### src/rtl/conv_gpio_ctrl.sv
// ---------------------------------------------------------------------------
// conv_gpio_ctrl
//
// Command sequencer sitting between the MicroBlaze 32-bit GPIO pair and the
// 2D-convolution datapath. The host writes command words on i_gpio_cmd and
// flips bit 28 (strobe) to issue a new command. The block loads kernel
// coefficients, streams pixels into the image RAM, starts convolution runs,
// and reads results back one word at a time. Status is returned on
// o_gpio_rsp as {busy, done, error, ack, 0..., read data}.
//
// Ports:
//   CLK100MHZ      system clock
//   ck_rst         asynchronous active-low reset
//   i_gpio_cmd     host command word  {op[2:0], strobe, ..., arg}
//   o_gpio_rsp     status word        {busy, done, error, ack, 0, data}
//   o_kernel_*     kernel coefficient write port (we, idx, data)
//   o_ram_*        image RAM write port (we, addr, data)
//   o_conv_start   one-cycle run start pulse
//   o_conv_len     number of output words for the run
//   i_conv_done    one-cycle run-complete pulse from the datapath
//   o_res_addr     result RAM read address
//   i_res_data     result RAM read data (one-cycle latency)
//   o_led          {error, done, busy}, one cycle behind the status word
// ---------------------------------------------------------------------------
module conv_gpio_ctrl #(
    parameter int BIT_LEN    = 8,
    parameter int CONV_LEN   = 20,
    parameter int M_LEN      = 3,
    parameter int NB_ADDRESS = 10,
    parameter int GPIO_D     = 32
) (
    input  logic                  CLK100MHZ,
    input  logic                  ck_rst,
    input  logic [GPIO_D-1:0]     i_gpio_cmd,
    output logic [GPIO_D-1:0]     o_gpio_rsp,
    output logic                  o_kernel_we,
    output logic [3:0]            o_kernel_idx,
    output logic [BIT_LEN-1:0]    o_kernel_data,
    output logic                  o_ram_we,
    output logic [NB_ADDRESS-1:0] o_ram_addr,
    output logic [BIT_LEN-1:0]    o_ram_data,
    output logic                  o_conv_start,
    output logic [NB_ADDRESS-1:0] o_conv_len,
    input  logic                  i_conv_done,
    output logic [NB_ADDRESS-1:0] o_res_addr,
    input  logic [CONV_LEN-1:0]   i_res_data,
    output logic [2:0]            o_led
);

    // Argument field wide enough for both pixel/coef data and run length.
    localparam int ARG_W   = (BIT_LEN > NB_ADDRESS) ? BIT_LEN : NB_ADDRESS;
    // Compact command record kept internally: {op[2:0], strobe, arg}.
    localparam int CMD_W   = 4 + ARG_W;
    localparam int STB_BIT = GPIO_D - 4;

    localparam logic [2:0] OP_NOP   = 3'd0;
    localparam logic [2:0] OP_SRST  = 3'd1;
    localparam logic [2:0] OP_LDK   = 3'd2;
    localparam logic [2:0] OP_LDP   = 3'd3;
    localparam logic [2:0] OP_START = 3'd4;
    localparam logic [2:0] OP_RD    = 3'd5;

    localparam logic [1:0] ST_IDLE    = 2'd0;
    localparam logic [1:0] ST_RUN     = 2'd1;
    localparam logic [1:0] ST_RD_WAIT = 2'd2;
    localparam logic [1:0] ST_RD_CAP  = 2'd3;

    localparam logic [3:0]            K_LAST   = 4'(M_LEN * M_LEN - 1);
    localparam logic [NB_ADDRESS-1:0] ADDR_ONE = NB_ADDRESS'(1);

    logic [1:0]            state_reg, state_next;
    logic                  strobe_last_reg, strobe_last_next;
    logic                  pend_valid_reg, pend_valid_next;
    logic [CMD_W-1:0]      pend_cmd_reg, pend_cmd_next;
    logic                  rd_strobe_reg, rd_strobe_next;
    logic                  busy_reg, busy_next;
    logic                  done_reg, done_next;
    logic                  error_reg, error_next;
    logic                  ack_reg, ack_next;
    logic [CONV_LEN-1:0]   rdata_reg, rdata_next;
    logic [3:0]            kidx_reg, kidx_next;
    logic [NB_ADDRESS-1:0] wr_ptr_reg, wr_ptr_next;
    logic [NB_ADDRESS-1:0] rd_ptr_reg, rd_ptr_next;
    logic                  kernel_we_reg, kernel_we_next;
    logic [3:0]            kernel_idx_reg, kernel_idx_next;
    logic [BIT_LEN-1:0]    kernel_data_reg, kernel_data_next;
    logic                  ram_we_reg, ram_we_next;
    logic [NB_ADDRESS-1:0] ram_addr_reg, ram_addr_next;
    logic [BIT_LEN-1:0]    ram_data_reg, ram_data_next;
    logic                  conv_start_reg, conv_start_next;
    logic [NB_ADDRESS-1:0] conv_len_reg, conv_len_next;
    logic [NB_ADDRESS-1:0] res_addr_reg, res_addr_next;
    logic [2:0]            led_reg, led_next;

    logic [CMD_W-1:0]      cmd_in;
    logic                  new_cmd;
    logic [2:0]            cmd_op;
    logic                  exec_valid;
    logic [CMD_W-1:0]      exec_cmd;
    logic [2:0]            exec_op;
    logic                  exec_strobe;
    logic [ARG_W-1:0]      exec_arg;
    logic                  hold_cmd;
    logic                  do_srst;

    // Host bits between the strobe and the argument field carry no meaning.
    logic unused_cmd_bits;
    assign unused_cmd_bits = ^i_gpio_cmd[GPIO_D-5:ARG_W];

    assign cmd_in  = {i_gpio_cmd[GPIO_D-1:GPIO_D-4], i_gpio_cmd[ARG_W-1:0]};
    assign new_cmd = (i_gpio_cmd[STB_BIT] != strobe_last_reg);
    assign cmd_op  = cmd_in[CMD_W-1 -: 3];

    // In IDLE a parked command always goes before a fresh one so that
    // commands execute in the order the host issued them.
    always_comb begin
        exec_valid = 1'b0;
        exec_cmd   = cmd_in;
        if (state_reg == ST_IDLE) begin
            if (pend_valid_reg) begin
                exec_valid = 1'b1;
                exec_cmd   = pend_cmd_reg;
            end else if (new_cmd) begin
                exec_valid = 1'b1;
            end
        end
    end

    assign exec_op     = exec_cmd[CMD_W-1 -: 3];
    assign exec_strobe = exec_cmd[ARG_W];
    assign exec_arg    = exec_cmd[ARG_W-1:0];

    always_comb begin
        state_next       = state_reg;
        strobe_last_next = i_gpio_cmd[STB_BIT];
        pend_valid_next  = pend_valid_reg;
        pend_cmd_next    = pend_cmd_reg;
        rd_strobe_next   = rd_strobe_reg;
        busy_next        = busy_reg;
        done_next        = done_reg;
        error_next       = error_reg;
        ack_next         = ack_reg;
        rdata_next       = rdata_reg;
        kidx_next        = kidx_reg;
        wr_ptr_next      = wr_ptr_reg;
        rd_ptr_next      = rd_ptr_reg;
        kernel_we_next   = 1'b0;
        kernel_idx_next  = kernel_idx_reg;
        kernel_data_next = kernel_data_reg;
        ram_we_next      = 1'b0;
        ram_addr_next    = ram_addr_reg;
        ram_data_next    = ram_data_reg;
        conv_start_next  = 1'b0;
        conv_len_next    = conv_len_reg;
        res_addr_next    = res_addr_reg;
        led_next         = {error_reg, done_reg, busy_reg};
        hold_cmd         = 1'b0;
        do_srst          = 1'b0;

        case (state_reg)
            ST_IDLE: begin
                if (pend_valid_reg) begin
                    pend_valid_next = 1'b0;
                    hold_cmd        = new_cmd;
                end
            end
            ST_RUN: begin
                if (i_conv_done) begin
                    // Completion wins; a same-cycle command is parked and
                    // runs from IDLE on the next cycle.
                    busy_next   = 1'b0;
                    done_next   = 1'b1;
                    rd_ptr_next = '0;
                    state_next  = ST_IDLE;
                    hold_cmd    = new_cmd;
                end else if (new_cmd) begin
                    ack_next = cmd_in[ARG_W];
                    if (cmd_op == OP_SRST) begin
                        do_srst = 1'b1;
                    end else if (cmd_op != OP_NOP) begin
                        error_next = 1'b1;
                    end
                end
            end
            ST_RD_WAIT: begin
                state_next = ST_RD_CAP;
                hold_cmd   = new_cmd;
            end
            ST_RD_CAP: begin
                rdata_next  = i_res_data;
                ack_next    = rd_strobe_reg;
                rd_ptr_next = rd_ptr_reg + ADDR_ONE;
                state_next  = ST_IDLE;
                hold_cmd    = new_cmd;
            end
            default: state_next = ST_IDLE;
        endcase

        if (exec_valid) begin
            ack_next = exec_strobe;
            case (exec_op)
                OP_NOP: ;
                OP_SRST: do_srst = 1'b1;
                OP_LDK: begin
                    kernel_we_next   = 1'b1;
                    kernel_idx_next  = kidx_reg;
                    kernel_data_next = exec_arg[BIT_LEN-1:0];
                    kidx_next        = (kidx_reg == K_LAST) ? 4'd0 : kidx_reg + 4'd1;
                end
                OP_LDP: begin
                    ram_we_next   = 1'b1;
                    ram_addr_next = wr_ptr_reg;
                    ram_data_next = exec_arg[BIT_LEN-1:0];
                    wr_ptr_next   = wr_ptr_reg + ADDR_ONE;
                    if (&wr_ptr_reg) begin
                        error_next = 1'b1;
                    end
                end
                OP_START: begin
                    if (exec_arg[NB_ADDRESS-1:0] == '0) begin
                        error_next = 1'b1;
                    end else begin
                        conv_start_next = 1'b1;
                        conv_len_next   = exec_arg[NB_ADDRESS-1:0];
                        done_next       = 1'b0;
                        busy_next       = 1'b1;
                        state_next      = ST_RUN;
                    end
                end
                OP_RD: begin
                    // Ack is deferred until the data is captured in RD_CAP.
                    ack_next       = ack_reg;
                    res_addr_next  = rd_ptr_reg;
                    rd_strobe_next = exec_strobe;
                    state_next     = ST_RD_WAIT;
                end
                default: error_next = 1'b1;
            endcase
        end

        if (do_srst) begin
            state_next  = ST_IDLE;
            kidx_next   = '0;
            wr_ptr_next = '0;
            rd_ptr_next = '0;
            done_next   = 1'b0;
            error_next  = 1'b0;
            busy_next   = 1'b0;
        end

        // Single-entry pending slot; an overflow drops the command and flags it.
        if (hold_cmd) begin
            if (pend_valid_next) begin
                error_next = 1'b1;
            end else begin
                pend_valid_next = 1'b1;
                pend_cmd_next   = cmd_in;
            end
        end
    end

    always_ff @(posedge CLK100MHZ or negedge ck_rst) begin
        if (!ck_rst) begin
            state_reg       <= ST_IDLE;
            strobe_last_reg <= 1'b0;
            pend_valid_reg  <= 1'b0;
            pend_cmd_reg    <= '0;
            rd_strobe_reg   <= 1'b0;
            busy_reg        <= 1'b0;
            done_reg        <= 1'b0;
            error_reg       <= 1'b0;
            ack_reg         <= 1'b0;
            rdata_reg       <= '0;
            kidx_reg        <= '0;
            wr_ptr_reg      <= '0;
            rd_ptr_reg      <= '0;
            kernel_we_reg   <= 1'b0;
            kernel_idx_reg  <= '0;
            kernel_data_reg <= '0;
            ram_we_reg      <= 1'b0;
            ram_addr_reg    <= '0;
            ram_data_reg    <= '0;
            conv_start_reg  <= 1'b0;
            conv_len_reg    <= '0;
            res_addr_reg    <= '0;
            led_reg         <= '0;
        end else begin
            state_reg       <= state_next;
            strobe_last_reg <= strobe_last_next;
            pend_valid_reg  <= pend_valid_next;
            pend_cmd_reg    <= pend_cmd_next;
            rd_strobe_reg   <= rd_strobe_next;
            busy_reg        <= busy_next;
            done_reg        <= done_next;
            error_reg       <= error_next;
            ack_reg         <= ack_next;
            rdata_reg       <= rdata_next;
            kidx_reg        <= kidx_next;
            wr_ptr_reg      <= wr_ptr_next;
            rd_ptr_reg      <= rd_ptr_next;
            kernel_we_reg   <= kernel_we_next;
            kernel_idx_reg  <= kernel_idx_next;
            kernel_data_reg <= kernel_data_next;
            ram_we_reg      <= ram_we_next;
            ram_addr_reg    <= ram_addr_next;
            ram_data_reg    <= ram_data_next;
            conv_start_reg  <= conv_start_next;
            conv_len_reg    <= conv_len_next;
            res_addr_reg    <= res_addr_next;
            led_reg         <= led_next;
        end
    end

    always_comb begin
        o_gpio_rsp                 = '0;
        o_gpio_rsp[GPIO_D-1]       = busy_reg;
        o_gpio_rsp[GPIO_D-2]       = done_reg;
        o_gpio_rsp[GPIO_D-3]       = error_reg;
        o_gpio_rsp[GPIO_D-4]       = ack_reg;
        o_gpio_rsp[CONV_LEN-1:0]   = rdata_reg;
    end

    assign o_kernel_we   = kernel_we_reg;
    assign o_kernel_idx  = kernel_idx_reg;
    assign o_kernel_data = kernel_data_reg;
    assign o_ram_we      = ram_we_reg;
    assign o_ram_addr    = ram_addr_reg;
    assign o_ram_data    = ram_data_reg;
    assign o_conv_start  = conv_start_reg;
    assign o_conv_len    = conv_len_reg;
    assign o_res_addr    = res_addr_reg;
    assign o_led         = led_reg;

endmodule

### config.mk
export PLATFORM = ihp-sg13g2
export DESIGN_NAME = conv_gpio_ctrl
export DESIGN_NICKNAME = d
export VERILOG_FILES = /design/src/rtl/conv_gpio_ctrl.sv
export SDC_FILE = /design/constraint.sdc
export NUM_CORES = 1
export LEC_CHECK = 0
export BUFFER_PORTS_ARGS = -buffer_cell sg13g2_buf_4
export CAP_MARGIN = 20
export CORE_MARGIN = 20
export CORE_UTILIZATION = 40
export CTS_CLUSTER_SIZE = 4
export DETAILED_ROUTE_END_ITERATION = 8
export HOLD_SLACK_MARGIN = 0.02
export PLACE_DENSITY_LB_ADDON = 0.12
export REMOVE_ABC_BUFFERS = 1
export SLEW_MARGIN = 0
export SYNTH_ARGS = -nofsm -noshare
export SYNTH_HDL_FRONTEND = slang
export SYNTH_SLANG_ARGS = --single-unit
### constraint.sdc
create_clock -name CLK100MHZ -period 1.7 [get_ports CLK100MHZ]
set_input_delay 0.085 -clock CLK100MHZ [delete_from_list [all_inputs] [get_ports CLK100MHZ]]
set_output_delay 0.085 -clock CLK100MHZ [all_outputs]
set_load 0.05 [all_outputs]
Yosys cells after proc, flatten, opt, wreduce, memory -nomap -nowiden
Index checks and enable logic that the tools add are counted.

operators by class
  reductions and logical operators = 21
  equal/unequal tests = 15
  bitwise logic cells = 2
  muxes and demuxes = 68
  add/subtract/negate cells = 3

operators with widths
  kind                                                 number
  two-way mux 10 bit                                   5
  two-way mux 1 bit                                    47
  two-way mux 14 bit                                   2
  adder 10 x 1 -> 10 bit, second input constant        2
  case mux 10 bit (2 select lines)                     1
  two-way mux 4 bit                                    4
  AND reduction 2 bit                                  7
  logical NOT 10 bit                                   1
  AND reduction 10 bit                                 1
  != test 3 bit, second input constant                 3
  nonzero test 3 bit                                   3
  two-way mux 2 bit                                    4
  equality test 3 x 1 -> 1 bit, second input constant  2
  equality test 3 x 2 -> 1 bit, second input constant  2
  equality test 3 bit, second input constant           2
  case mux 1 bit (3 select lines)                      2
  case mux 2 bit (3 select lines)                      1
  nonzero test 2 bit                                   3
  adder 4 x 1 -> 4 bit, second input constant          1
  equality test 2 bit, second input constant           2
  equality test 4 bit, second input constant           1
  case mux 2 bit (2 select lines)                      1
  AND reduction 4 bit                                  1
  OR reduction 4 bit                                   1
  9 further kinds                                      10

storage, ports and cells
  output and inout bits = 88
  bits in registers = 123

Depth between registers and ports, before layout
Gate-level depths: netlist (run 1).

  depth in word-level cells = 12
  mapped depth = 9

Least setup slack after synthesis (run 1)
OpenSTA, ideal clock, no wires.

  path type = register to register
  start = register state_reg[0]
  end = register res_addr_reg[2], in the netlist o_res_addr[2]
  period minus slack after synthesis = 1.325 ns
  slack = 0.375 ns
  setup time = 0.123 ns
  stages on the path, launching flop included = 10
  data arrival time = 1.202 ns
  cells stage by stage = dfrbpq_1 -> buf_16 -> or2_1 -> buf_2 -> nor2_2 -> and3_1 -> or2_1 -> buf_2 -> buf_2 -> mux2_1

on the way
  word-level cells in the longest chain between the ends = 4
  elaborated cells between the ends (all ways) = 5
  those cells by class = eq/ne: 1; mux: 2; reduce/logical: 2

ends and longest elaborated chain
  item                               RTL line  text
  start: declaration                 71        logic [1:0] state_reg, state_next;
  start signal: assignment           288       state_reg <= state_next;
  logical NOT 2 bit (*)              119       if (state_reg == ST_IDLE) begin
  two-way mux 14 bit                 119
  equality test 3 bit                201       case (exec_op)
  AND reduction 2 bit (no line) (*)  n/a
  end signal: assignment             309       res_addr_reg <= res_addr_next;
  end: declaration                   92        logic [NB_ADDRESS-1:0] res_addr_reg, res_addr_next;

Every way passes the cells marked *; elsewhere a longest branch is shown, timed or not.
A chain may end at the register's enable or synchronous reset.

Worst setup path after layout (run 1)
  start = register state_reg[1]
  end = register wr_ptr_reg[5]

on the way
  word-level cells in the longest chain between the ends = 7
  elaborated cells between the ends (all ways) = 13
  those cells by class = eq/ne: 3; mux: 6; reduce/logical: 4

ends and longest elaborated chain
  item                           RTL line  text
  logical NOT 2 bit              119
  two-way mux 14 bit             119
  equality test 3 x 1 -> 1 bit   201
  two-way mux 1 bit              201
  two-way mux 1 bit              199       if (exec_valid) begin
  nonzero test 2 bit (no line)   n/a
  AND reduction 2 bit (no line)  n/a
  end signal: assignment         299       wr_ptr_reg <= wr_ptr_next;
  end: declaration               82        logic [NB_ADDRESS-1:0] wr_ptr_reg, wr_ptr_next;

Several ways; a longest one is shown, not always the timed one.

==> results.py, run 1 <==
metrics = {
    "critical_path": {
        "endpoint_kind": "register",
        "worst_r2r_path_depth": 7,
        "critPathKind": "reg -> reg",
        "slowest_stage": "dfrbpq_1",
        "rr_startpoint": "state_reg[1]",
        "crit_arrival_ns": 1.77,
        "cp.depth": 7,
        "critPathMaxFanout": 8,
        "crit_chain": "nor2_2 > nand4_1 > a221oi_1 > buf_2 > buf_1 > a21o_1 > a21oi_1",
        "r2r_end": "wr_ptr_reg[5]",
        "cpPeakStageDelay_ns": 0.24,
        "cp_top_family": "compound AO/OA/AOI/OAI gates",
        "critical_path_required_ns": 1.95,
        "critical_path_buf_inv_count": 2,
        "r2r_slack_ns": 0.17,
        "start_kind": "register",
    },
    "run_status": {
        "status": "finished, violations left",
        "violations": "max-fanout violations",
    },
    "floorplan": {
        "die-area_mm2": 0.0403,
        "die_h_um": 201,
        "initial_core_util_pct": 41.6,
        "io_pins": 143,
        "dieWidth_um": 201,
        "core_area_mm2": 0.0248,
        "fp-row-count": 41,
        "nWellTaps": 0,
    },
    "clocking": {
        "cts_buffers": 49,
        "cts_max_path_buffers": 3,
        "clk_pin_slew_worst_paths_ns": 0.02,
        "clock_sinks": 123,
        "htree_levels": 5,
        "clock_latency_ns": 0.38,
        "root_buffer": "buf_8",
        "cts_setup_buffers": 0,
        "cts_tree": "done",
    },
    "cells_and_area": {
        "final_util_pct": 56.8,
        "final_nets": 757,
        "layout-drive-gt1-share_pct": 25.1,
        "area_growth_pct": 36.5,
        "antennaDiodeCount": 0,
        "largest_reg_flops": 20,
    },
    "power": {
        "swShare_pct": 27.5,
        "pwr-share-comb_pct": 28.3,
        "p_leak_nw": 805,
        "switchingPower_mw": 3.74,
        "seqPwrFrac_pct": 43.2,
        "p_per_area_mw_per_mm2": 963,
        "power_frac_clock_pct": 28.5,
        "ir_worst_vdd_uv": 10900,
        "p_int_mw": 9.85,
        "total_power_mw": 13.6,
    },
    "logic_synthesis": {
        "netlist_area_mm2": 0.0103,
        "synth_seq_area_share_pct": 58.2,
        "avgSynthCellArea_um2": 21.5,
        "syn_inst": 482,
        "synth_cell_types": 34,
        "ys_dominant_reg_cell": "dfrbpq_1",
        "ys_warn_count": 1,
        "synth-seq-cells": 123,
    },
    "timing": {
        "slew_viol_final": 0,
        "setup_viol": 0,
        "period_needed_ns": 1.53,
        "drv_fanout": 1,
        "hold_viol_final": 0,
        "rsz0062_at_grt": "no",
        "maxSlewHeadroom_pct": 84.8,
        "fmax_mhz": 654,
        "worstMarginPinSlew_ns": 0.382,
        "clock_skew_ns": 0.0209,
        "finalCritPeriodShare_pct": 89.9,
    },
    "routing": {
        "wl_per_cell_um": 29.6,
        "wl_metal3_um": 9520,
        "wl_metal4_um": 209,
        "drt-metal2-wl_um": 11100,
        "vias": 4221,
        "routed_via_density": 5.99,
        "drtPass1Iterations": 4,
        "wirelength_um": 20900,
        "postRouteAntennaNets": 0,
        "drc": 0,
        "drtIter0Drc": 122,
    },
    "placement": {
        "gp_congestion": 0.526,
        "dp_hpwl_um": 15200,
        "portBuffers": 116,
    },
    "grt": {
        "first_global_vias": 4681,
        "grt_usage_pct": 7.14,
        "grt_pass1_wl_um": 32500,
        "antenna_found_initial": 0,
        "overflow": 0,
        "grt_max_degree": 17,
    },
    "worst_hold_path": {
        "hold_class": "in -> async",
    },
    "flow_run": {
        "drv_cap": 0,
    },
}
[worst max-delay path by stage]
| stage | startpoint | endpoint |
|---|---|---|
| 4_1_cts | state_reg[1] | o_kernel_data[7] |
| 3_5_place_dp | state_reg[1] | o_kernel_data[2] |
| 5_1_grt | state_reg[1] | o_ram_addr[6] |
| 3_3_place_gp | state_reg[1] | o_kernel_data[7] |
| 6_report | state_reg[1] | wr_ptr_reg[5] |
| 2_1_floorplan | pend_valid_reg | wr_ptr_reg[3] |
[kinds of logic (layout without fill, tap and decap cells)]
| kind of cell | count (synthesis) | in the layout | share of synthesized area (%) |
|---|---|---|---|
| buffers and inverters | 61 | 277 | 5.49 |
| other | 1 | 8 | 0.0701 |
| AO/OA/AOI/OAI | 67 | 67 | 6.80 |
| multiplexers | 98 | 98 | 17.2 |
| flip-flops | 123 | 123 | 58.2 |
| AND/OR/NAND/NOR | 128 | 128 | 11.7 |
| XOR/XNOR | 4 | 4 | 0.561 |
[placed cells by master, fill, tap and decap left out, types with 3 or more instances in the layout]
cell type	count
or2_1	8
a21oi_1	14
a21o_1	15
buf_2	6
o21ai_1	27
nor4_1	4
nor2_1	19
buf_4	116
or4_1	9
nor3_1	12
nand4_1	9
nand2_1	27
a22oi_1	5
a221oi_1	4
dfrbpq_1	123
and3_1	3
buf_8	33
buf_16	16
mux2_1	98
nand3b_1	4
nand3_1	12
and2_1	8
inv_1	22
tielo	8
and4_1	3
buf_1	49
dlygate4sd3_1	35
[power by group through the flow]
stage	registers [mW]	clock network, mW	logic, mW
after detailed placement	5.90	0	3.82
after global routing	5.98	4.07	4.11
after CTS	5.88	3.91	3.89
after global placement	5.88	0	3.80
after floorplan	6.97	0	1.28
final	5.87	3.87	3.85
[through the flow]
step           area (um2)  cells  setup WS (ns)  hold slack (ns)  setup TNS, ns
2_1_floorplan        9920    445         -0.718            0.117         -16.27
3_3_place_gp        12000    616          0.199            0.204              0
3_5_place_dp        12000    616          0.164            0.205              0
4_1_cts             14100    705          0.170           0.0777              0
5_1_grt             14100    705         0.0602           0.0778              0
6_report            14100    705          0.172           0.0779              0
[synth_stat cells, drive strengths merged (2+ instances only)]
cell type / n / area (um2)
nand3: 12 / 109
xor2: 2 / 29.0
buf: 44 / 475
inv: 17 / 92.5
nand4: 9 / 98.0
a21oi: 16 / 156
a221oi: 4 / 58.1
and2: 8 / 72.6
a21o: 15 / 191
a22oi: 5 / 54.2
dfrbpq: 123 / 6030
or4: 9 / 131
mux2: 98 / 1780
or3: 2 / 25.4
nor2: 21 / 160
xnor2: 2 / 29.0
or2: 8 / 72.6
and4: 3 / 43.5
nand2: 29 / 218
and3: 3 / 38.1
nor2b: 2 / 18.1
nand3b: 4 / 50.8
nor4: 4 / 43.5
o21ai: 27 / 245
nor3: 12 / 109
nand2b: 2 / 18.1
[final cells by class]
| cell class | count | area (um2) |
|---|---|---|
| tie cells | 8 | 58.1 |
| inverters | 17 | 92.5 |
| fillers | 1243 | 10700 |
| flip-flops and latches | 123 | 6030 |
| clock inverters | 5 | 27.2 |
| multi-input cells | 297 | 3750 |
| repair buffers | 206 | 2670 |
| clock buffers | 49 | 1500 |
[layer usage]
metal	GRT usage [%]	up-vias	part of all wire, %
Metal1	-	2239	-
Metal2	17.7	1944	53
Metal4	0	0	1.0
Metal5	0	-	0
Metal3	11.6	38	46
[repair_timing]
action,in CTS,in global routing
hold buffers,35,0
resized for setup,0,0
endpoints found under the hold margin,39,0
No activity file was read; power rests on OpenSTA's default activity.
==> inputs of run 2 (changes only) <==
--- a/config.mk
+++ b/config.mk
@@ -12,8 +12,9 @@
 export CTS_CLUSTER_SIZE = 4
 export DETAILED_ROUTE_END_ITERATION = 8
 export HOLD_SLACK_MARGIN = 0.02
-export PLACE_DENSITY_LB_ADDON = 0.12
+export PLACE_DENSITY_LB_ADDON = 0.15
 export REMOVE_ABC_BUFFERS = 1
+export SETUP_SLACK_MARGIN = 0.4
 export SLEW_MARGIN = 0
 export SYNTH_ARGS = -nofsm -noshare
 export SYNTH_HDL_FRONTEND = slang
==> results.py, run 2 (same netlist as run 1, synthesis figures left out) <==
metrics = {
    "run_status": {
        "status": "finished, violations left",
        "violations": "max-fanout violations",
    },
    "placement": {
        "dp_hpwl_um": 15700,
        "dp_cells": 615,
        "portBuffers": 116,
        "post_dp_cell_area_mm2": 0.0120,
        "gp_congestion": 0.518,
    },
    "routing": {
        "drtPass1Iterations": 4,
        "vias": 4424,
        "wl_per_cell_um": 30.4,
        "drc": 0,
        "wirelength_um": 22200,
        "routed_via_density": 6.05,
        "postRouteAntennaNets": 0,
        "drtIter0Drc": 226,
    },
    "clocking": {
        "cts_buffers": 49,
        "clk_pin_slew_worst_paths_ns": 0.03,
        "cts_tree": "done",
        "cts_max_path_buffers": 3,
        "root_buffer": "buf_8",
        "htree_levels": 5,
        "clock_latency_ns": 0.37,
        "clock_sinks": 123,
    },
    "cells_and_area": {
        "fin_area_mm2": 0.0145,
        "most-common-layout-cells": "121 x buf_4, 120 x dfrbpq_1, 98 x mux2_1",
        "final_nets": 783,
        "antennaDiodeCount": 0,
        "largest_reg_flops": 20,
        "area_growth_pct": 40.0,
        "final_common_cell": "buf_4",
        "fin_cells": 731,
        "layout-drive-gt1-share_pct": 28.5,
    },
    "critical_path": {
        "critPathMaxFanout": 8,
        "start_kind": "register",
        "endpoint_kind": "register",
        "critical_path_required_ns": 1.95,
        "critPathKind": "reg -> reg",
        "crit_arrival_ns": 1.61,
    },
    "floorplan": {
        "initial_core_util_pct": 41.6,
        "fp-row-count": 41,
        "io_pins": 143,
        "die_h_um": 201,
        "die-area_mm2": 0.0403,
        "dieWidth_um": 201,
        "nWellTaps": 0,
        "core_area_mm2": 0.0248,
    },
    "timing": {
        "slew_viol_final": 0,
        "worstMarginPinSlew_ns": 0.247,
        "drv_fanout": 1,
        "period_needed_ns": 1.37,
        "maxSlewHeadroom_pct": 90.2,
        "clock_skew_ns": 0.00985,
        "hold_viol_final": 0,
        "setup_viol": 0,
        "finalCritPeriodShare_pct": 80.5,
        "rsz0062_at_grt": "yes",
        "fmax_mhz": 731,
    },
    "power": {
        "swShare_pct": 28.0,
        "seqPwrFrac_pct": 42.6,
        "switchingPower_mw": 3.88,
        "p_leak_nw": 788,
        "p_per_area_mw_per_mm2": 956,
        "total_power_mw": 13.9,
        "pwr-share-comb_pct": 29.3,
        "power_frac_clock_pct": 28.2,
        "ir_worst_vdd_uv": 8240,
        "p_int_mw": 9.98,
    },
    "flow_run": {
        "drv_cap": 0,
    },
    "grt": {
        "overflow": 0,
        "first_global_vias": 4651,
        "grt_max_degree": 17,
        "grt_usage_pct": 7.40,
        "grt_pass1_wl_um": 33500,
        "antenna_found_initial": 0,
    },
    "worst_hold_path": {
        "hold_class": "in -> async",
    },
}
-- run 2: worst paths after layout --
check	startpoint	end	slack [ns]	cells past startpoint
max	state_reg[0]	wr_ptr_reg[7]	0.33	8
min	ck_rst	o_ram_addr[9]	0.09	2
max reg2reg	state_reg[0]	wr_ptr_reg[7]	0.33	8
min reg2reg	busy_reg	o_led[0]	0.22	0
max in group asynchronous	ck_rst	o_conv_start	1.23	3
min in group CLK100MHZ	busy_reg	o_led[0]	0.22	0
-- run 2: through the flow --
step / hold slack (ns) / TNS, ns / setup WS [ns] / util, %
finish: 0.0888 / 0 / 0.332 / 58.3
global route: 0.0815 / 0 / 0.246 / 58.3
CTS: 0.0835 / 0 / 0.393 / 57.8
detailed placement: 0.205 / 0 / 0.151 / 48.4
global placement: 0.203 / 0 / 0.175 / 48.4
floorplan: 0.117 / -16.27 / -0.718 / -
-- run 2: area by class of cell --
type	count	area [um2]
clock inverter	5	27.2
timing repair buffer	232	2990
clock buffer	49	1500
tie	8	58.1
sequential	123	6030
inverter	17	94.3
fill	1220	10400
multi-input combinational	297	3780
-- run 2: repair_timing --
action | 4_1_cts | 5_1_grt
pin swaps | 9 | 11
endpoints found under the hold margin | 38 | 0
setup endpoints to repair | 84 | 81
setup buffers | 18 | 9
gates resized for setup | 24 | 11
hold buffers | 35 | 0
-- run 2: power by group through the flow --
stage	logic, mW	clock network (mW)	registers, mW
global placement	3.83	0	5.88
detailed placement	3.85	0	5.93
finish	4.05	3.91	5.90
CTS	4.02	3.94	5.91
global route	4.29	4.09	6.00
floorplan	1.28	0	6.97
-- run 2: routing by layer --
| layer | track usage (%) | wire length (um) | vias to the layer above | part of all wire, % |
|---|---|---|---|---|
| Metal1 | - | - | 2289 | - |
| Metal2 | 18.4 | 11800 | 2039 | 53 |
| Metal3 | 11.9 | 9980 | 94 | 45 |
| Metal4 | 0 | 494 | 2 | 2.2 |
| Metal5 | 0 | 1 | - | 0.0045 |
-- run 2: worst max-delay path, stage by stage (launching register included) --
cell      delay, ns
dfrbpq_1       0.20
nor2_2         0.16
buf_1          0.12
nand2_2        0.10
a221oi_1       0.21
buf_2          0.18
buf_2          0.12
nand3_1        0.08
a21oi_1        0.08
==> inputs of run 3 (changes only) <==
==> constraint.sdc (replaced) <==
create_clock -name CLK100MHZ -period 1.25 [get_ports CLK100MHZ]
set_input_delay 0.0625 -clock CLK100MHZ [delete_from_list [all_inputs] [get_ports CLK100MHZ]]
set_output_delay 0.0625 -clock CLK100MHZ [all_outputs]
set_load 0.05 [all_outputs]
==> results.py, run 3 (same netlist as run 1, synthesis figures left out) <==
metrics = {
    "grt": {
        "grt_usage_pct": 7.59,
        "antenna_found_initial": 0,
        "grt_max_degree": 17,
        "grt_pass1_wl_um": 34700,
        "overflow": 0,
        "first_global_vias": 4902,
    },
    "timing": {
        "slew_viol_final": 0,
        "period_needed_ns": 1.32,
        "worst_slack_ns": -0.0750,
        "setup_viol": 43,
        "finalCritPeriodShare_pct": 106,
        "drv_fanout": 1,
        "maxSlewHeadroom_pct": 90.8,
        "worstMarginPinSlew_ns": 0.230,
        "hold_viol_final": 0,
        "clock_skew_ns": 0.00911,
        "rsz0062_at_grt": "yes",
        "fmax_mhz": 755,
    },
    "cells_and_area": {
        "most-common-layout-cells": "120 x dfrbpq_1, 119 x buf_4, 97 x mux2_1",
        "fin_cells": 777,
        "final_common_cell": "dfrbpq_1",
        "final_nets": 829,
        "layout-drive-gt1-share_pct": 33.2,
        "antennaDiodeCount": 0,
        "largest_reg_flops": 20,
        "seq_area_mm2": 0.00603,
        "fill_cells": 1136,
        "area_growth_pct": 50.6,
        "multi_input_area_mm2": 0.00384,
        "final_util_pct": 62.7,
    },
    "routing": {
        "vias": 4592,
        "wl_per_cell_um": 29.3,
        "wl_metal3_um": 10300,
        "wl_metal4_um": 511,
        "drtPass1Iterations": 4,
        "wirelength_um": 22800,
        "drt-metal2-wl_um": 12000,
        "routed_via_density": 5.91,
        "drtIter0Drc": 316,
        "drc": 0,
        "postRouteAntennaNets": 0,
    },
    "floorplan": {
        "nWellTaps": 0,
        "fp-row-count": 41,
        "core_area_mm2": 0.0248,
        "dieWidth_um": 201,
        "die_h_um": 201,
        "die-area_mm2": 0.0403,
        "io_pins": 143,
        "initial_core_util_pct": 41.6,
    },
    "critical_path": {
        "crit_chain": "buf_1 > or2_2 > buf_1 > nor2_2 > and3_1 > or2_2 > buf_8 > mux2_1",
        "crit_arrival_ns": 1.58,
        "slowest_stage": "dfrbpq_2",
        "endpoint_kind": "register",
        "cpPeakStageDelay_ns": 0.19,
        "r2r_slack_ns": -0.07,
        "critPathKind": "reg -> reg",
        "cp_top_family": "simple AND/OR/NAND/NOR gates",
        "critPathMaxFanout": 8,
        "critical_path_buf_inv_count": 3,
        "critical_path_required_ns": 1.50,
        "start_kind": "register",
    },
    "placement": {
        "dpl_worst_slack_ns": -0.0441,
        "dp_cells": 640,
        "dp_hpwl_um": 15900,
        "portBuffers": 116,
        "gp_congestion": 0.514,
    },
    "clocking": {
        "cts_buffers": 49,
        "cts_max_path_buffers": 3,
        "clock_latency_ns": 0.37,
        "htree_levels": 5,
        "cts_tree": "done",
        "root_buffer": "buf_8",
        "clock_sinks": 123,
        "clk_pin_slew_worst_paths_ns": 0.02,
    },
    "run_status": {
        "status": "finished, violations left",
        "violations": "max-fanout violations, negative setup slack",
    },
    "power": {
        "ir_worst_vdd_uv": 23100,
        "p_leak_nw": 749,
        "p_per_area_mw_per_mm2": 1260,
    },
    "worst_hold_path": {
        "hold_class": "in -> reg",
    },
    "flow_run": {
        "drv_cap": 0,
    },
}
[run 3: changes by cell type in the layout (fill, tap and decap cells not counted), moves of 3 or more]
cell | before | now
a21oi_1 | 13 | 10
a21oi_2 | 3 | 6
buf_1 | 56 | 65
buf_16 | 16 | 23
buf_2 | 15 | 20
buf_8 | 38 | 64
nand2_1 | 26 | 23
nand2_2 | 3 | 6
nor2_1 | 19 | 15
nor2_2 | 2 | 6
[run 3: power by group]
group / switching [mW] / internal, mW
clock: 1.51 / 3.80
combinational: 3.26 / 3.01
sequential: 0.656 / 7.35
total: 5.43 / 14.2
[run 3: routing by layer]
metal	up-vias	share of wire [%]	global-route usage, %
Metal5	-	0	0
Metal4	0	2.2	0
Metal3	102	45	12.3
Metal2	2114	53	18.7
Metal1	2376	-	-
[run 3: path summary, 6_finish.rpt]
kind | startpoint | to | cells past startpoint
hold / removal | i_gpio_cmd[3] | o_kernel_data[3] | 3
setup / recovery | state_reg[1] | o_res_addr[7] | 8
min in group asynchronous | ck_rst | wr_ptr_reg[1] | 2
max in group asynchronous | ck_rst | o_conv_start | 4
setup reg to reg | state_reg[1] | o_res_addr[7] | 8
hold reg to reg | busy_reg | o_led[0] | 0
[run 3: layout make-up]
cell class	instances	area share (%)
Inverter	17	0.675
Clock inverter	5	0.175
Sequential cell	123	38.7
Clock buffer	49	9.65
Multi-Input combinational cell	297	24.6
Tie cell	8	0.373
Timing Repair Buffer	278	25.8
[run 3: metrics by stage]
stage                     power [mW]  cell area, um2  hold slack, ns  TNS, ns
after global routing            20.3           15600          0.0364    -5.65
after detailed placement        13.4           12300           0.223   -0.949
after floorplan                 11.2            9920          0.0947   -40.05
after global placement          13.4           12300           0.219   -0.153
after CTS                       19.3           15000          0.0260   -0.665
final                           19.6           15600          0.0398    -1.79
[run 3: worst min-delay path, stage by stage]
cell and delay (ns):
buf_4 0.07, mux2_2 0.12, mux2_1 0.09
[run 3: what timing repair did]
item | in CTS | in global routing
setup endpoints to repair | 119 | 119
setup buffers | 22 | 25
pin swaps | 36 | 22
endpoints found under the hold margin | 46 | 0
hold buffers | 36 | 0
gates resized for setup | 76 | 39
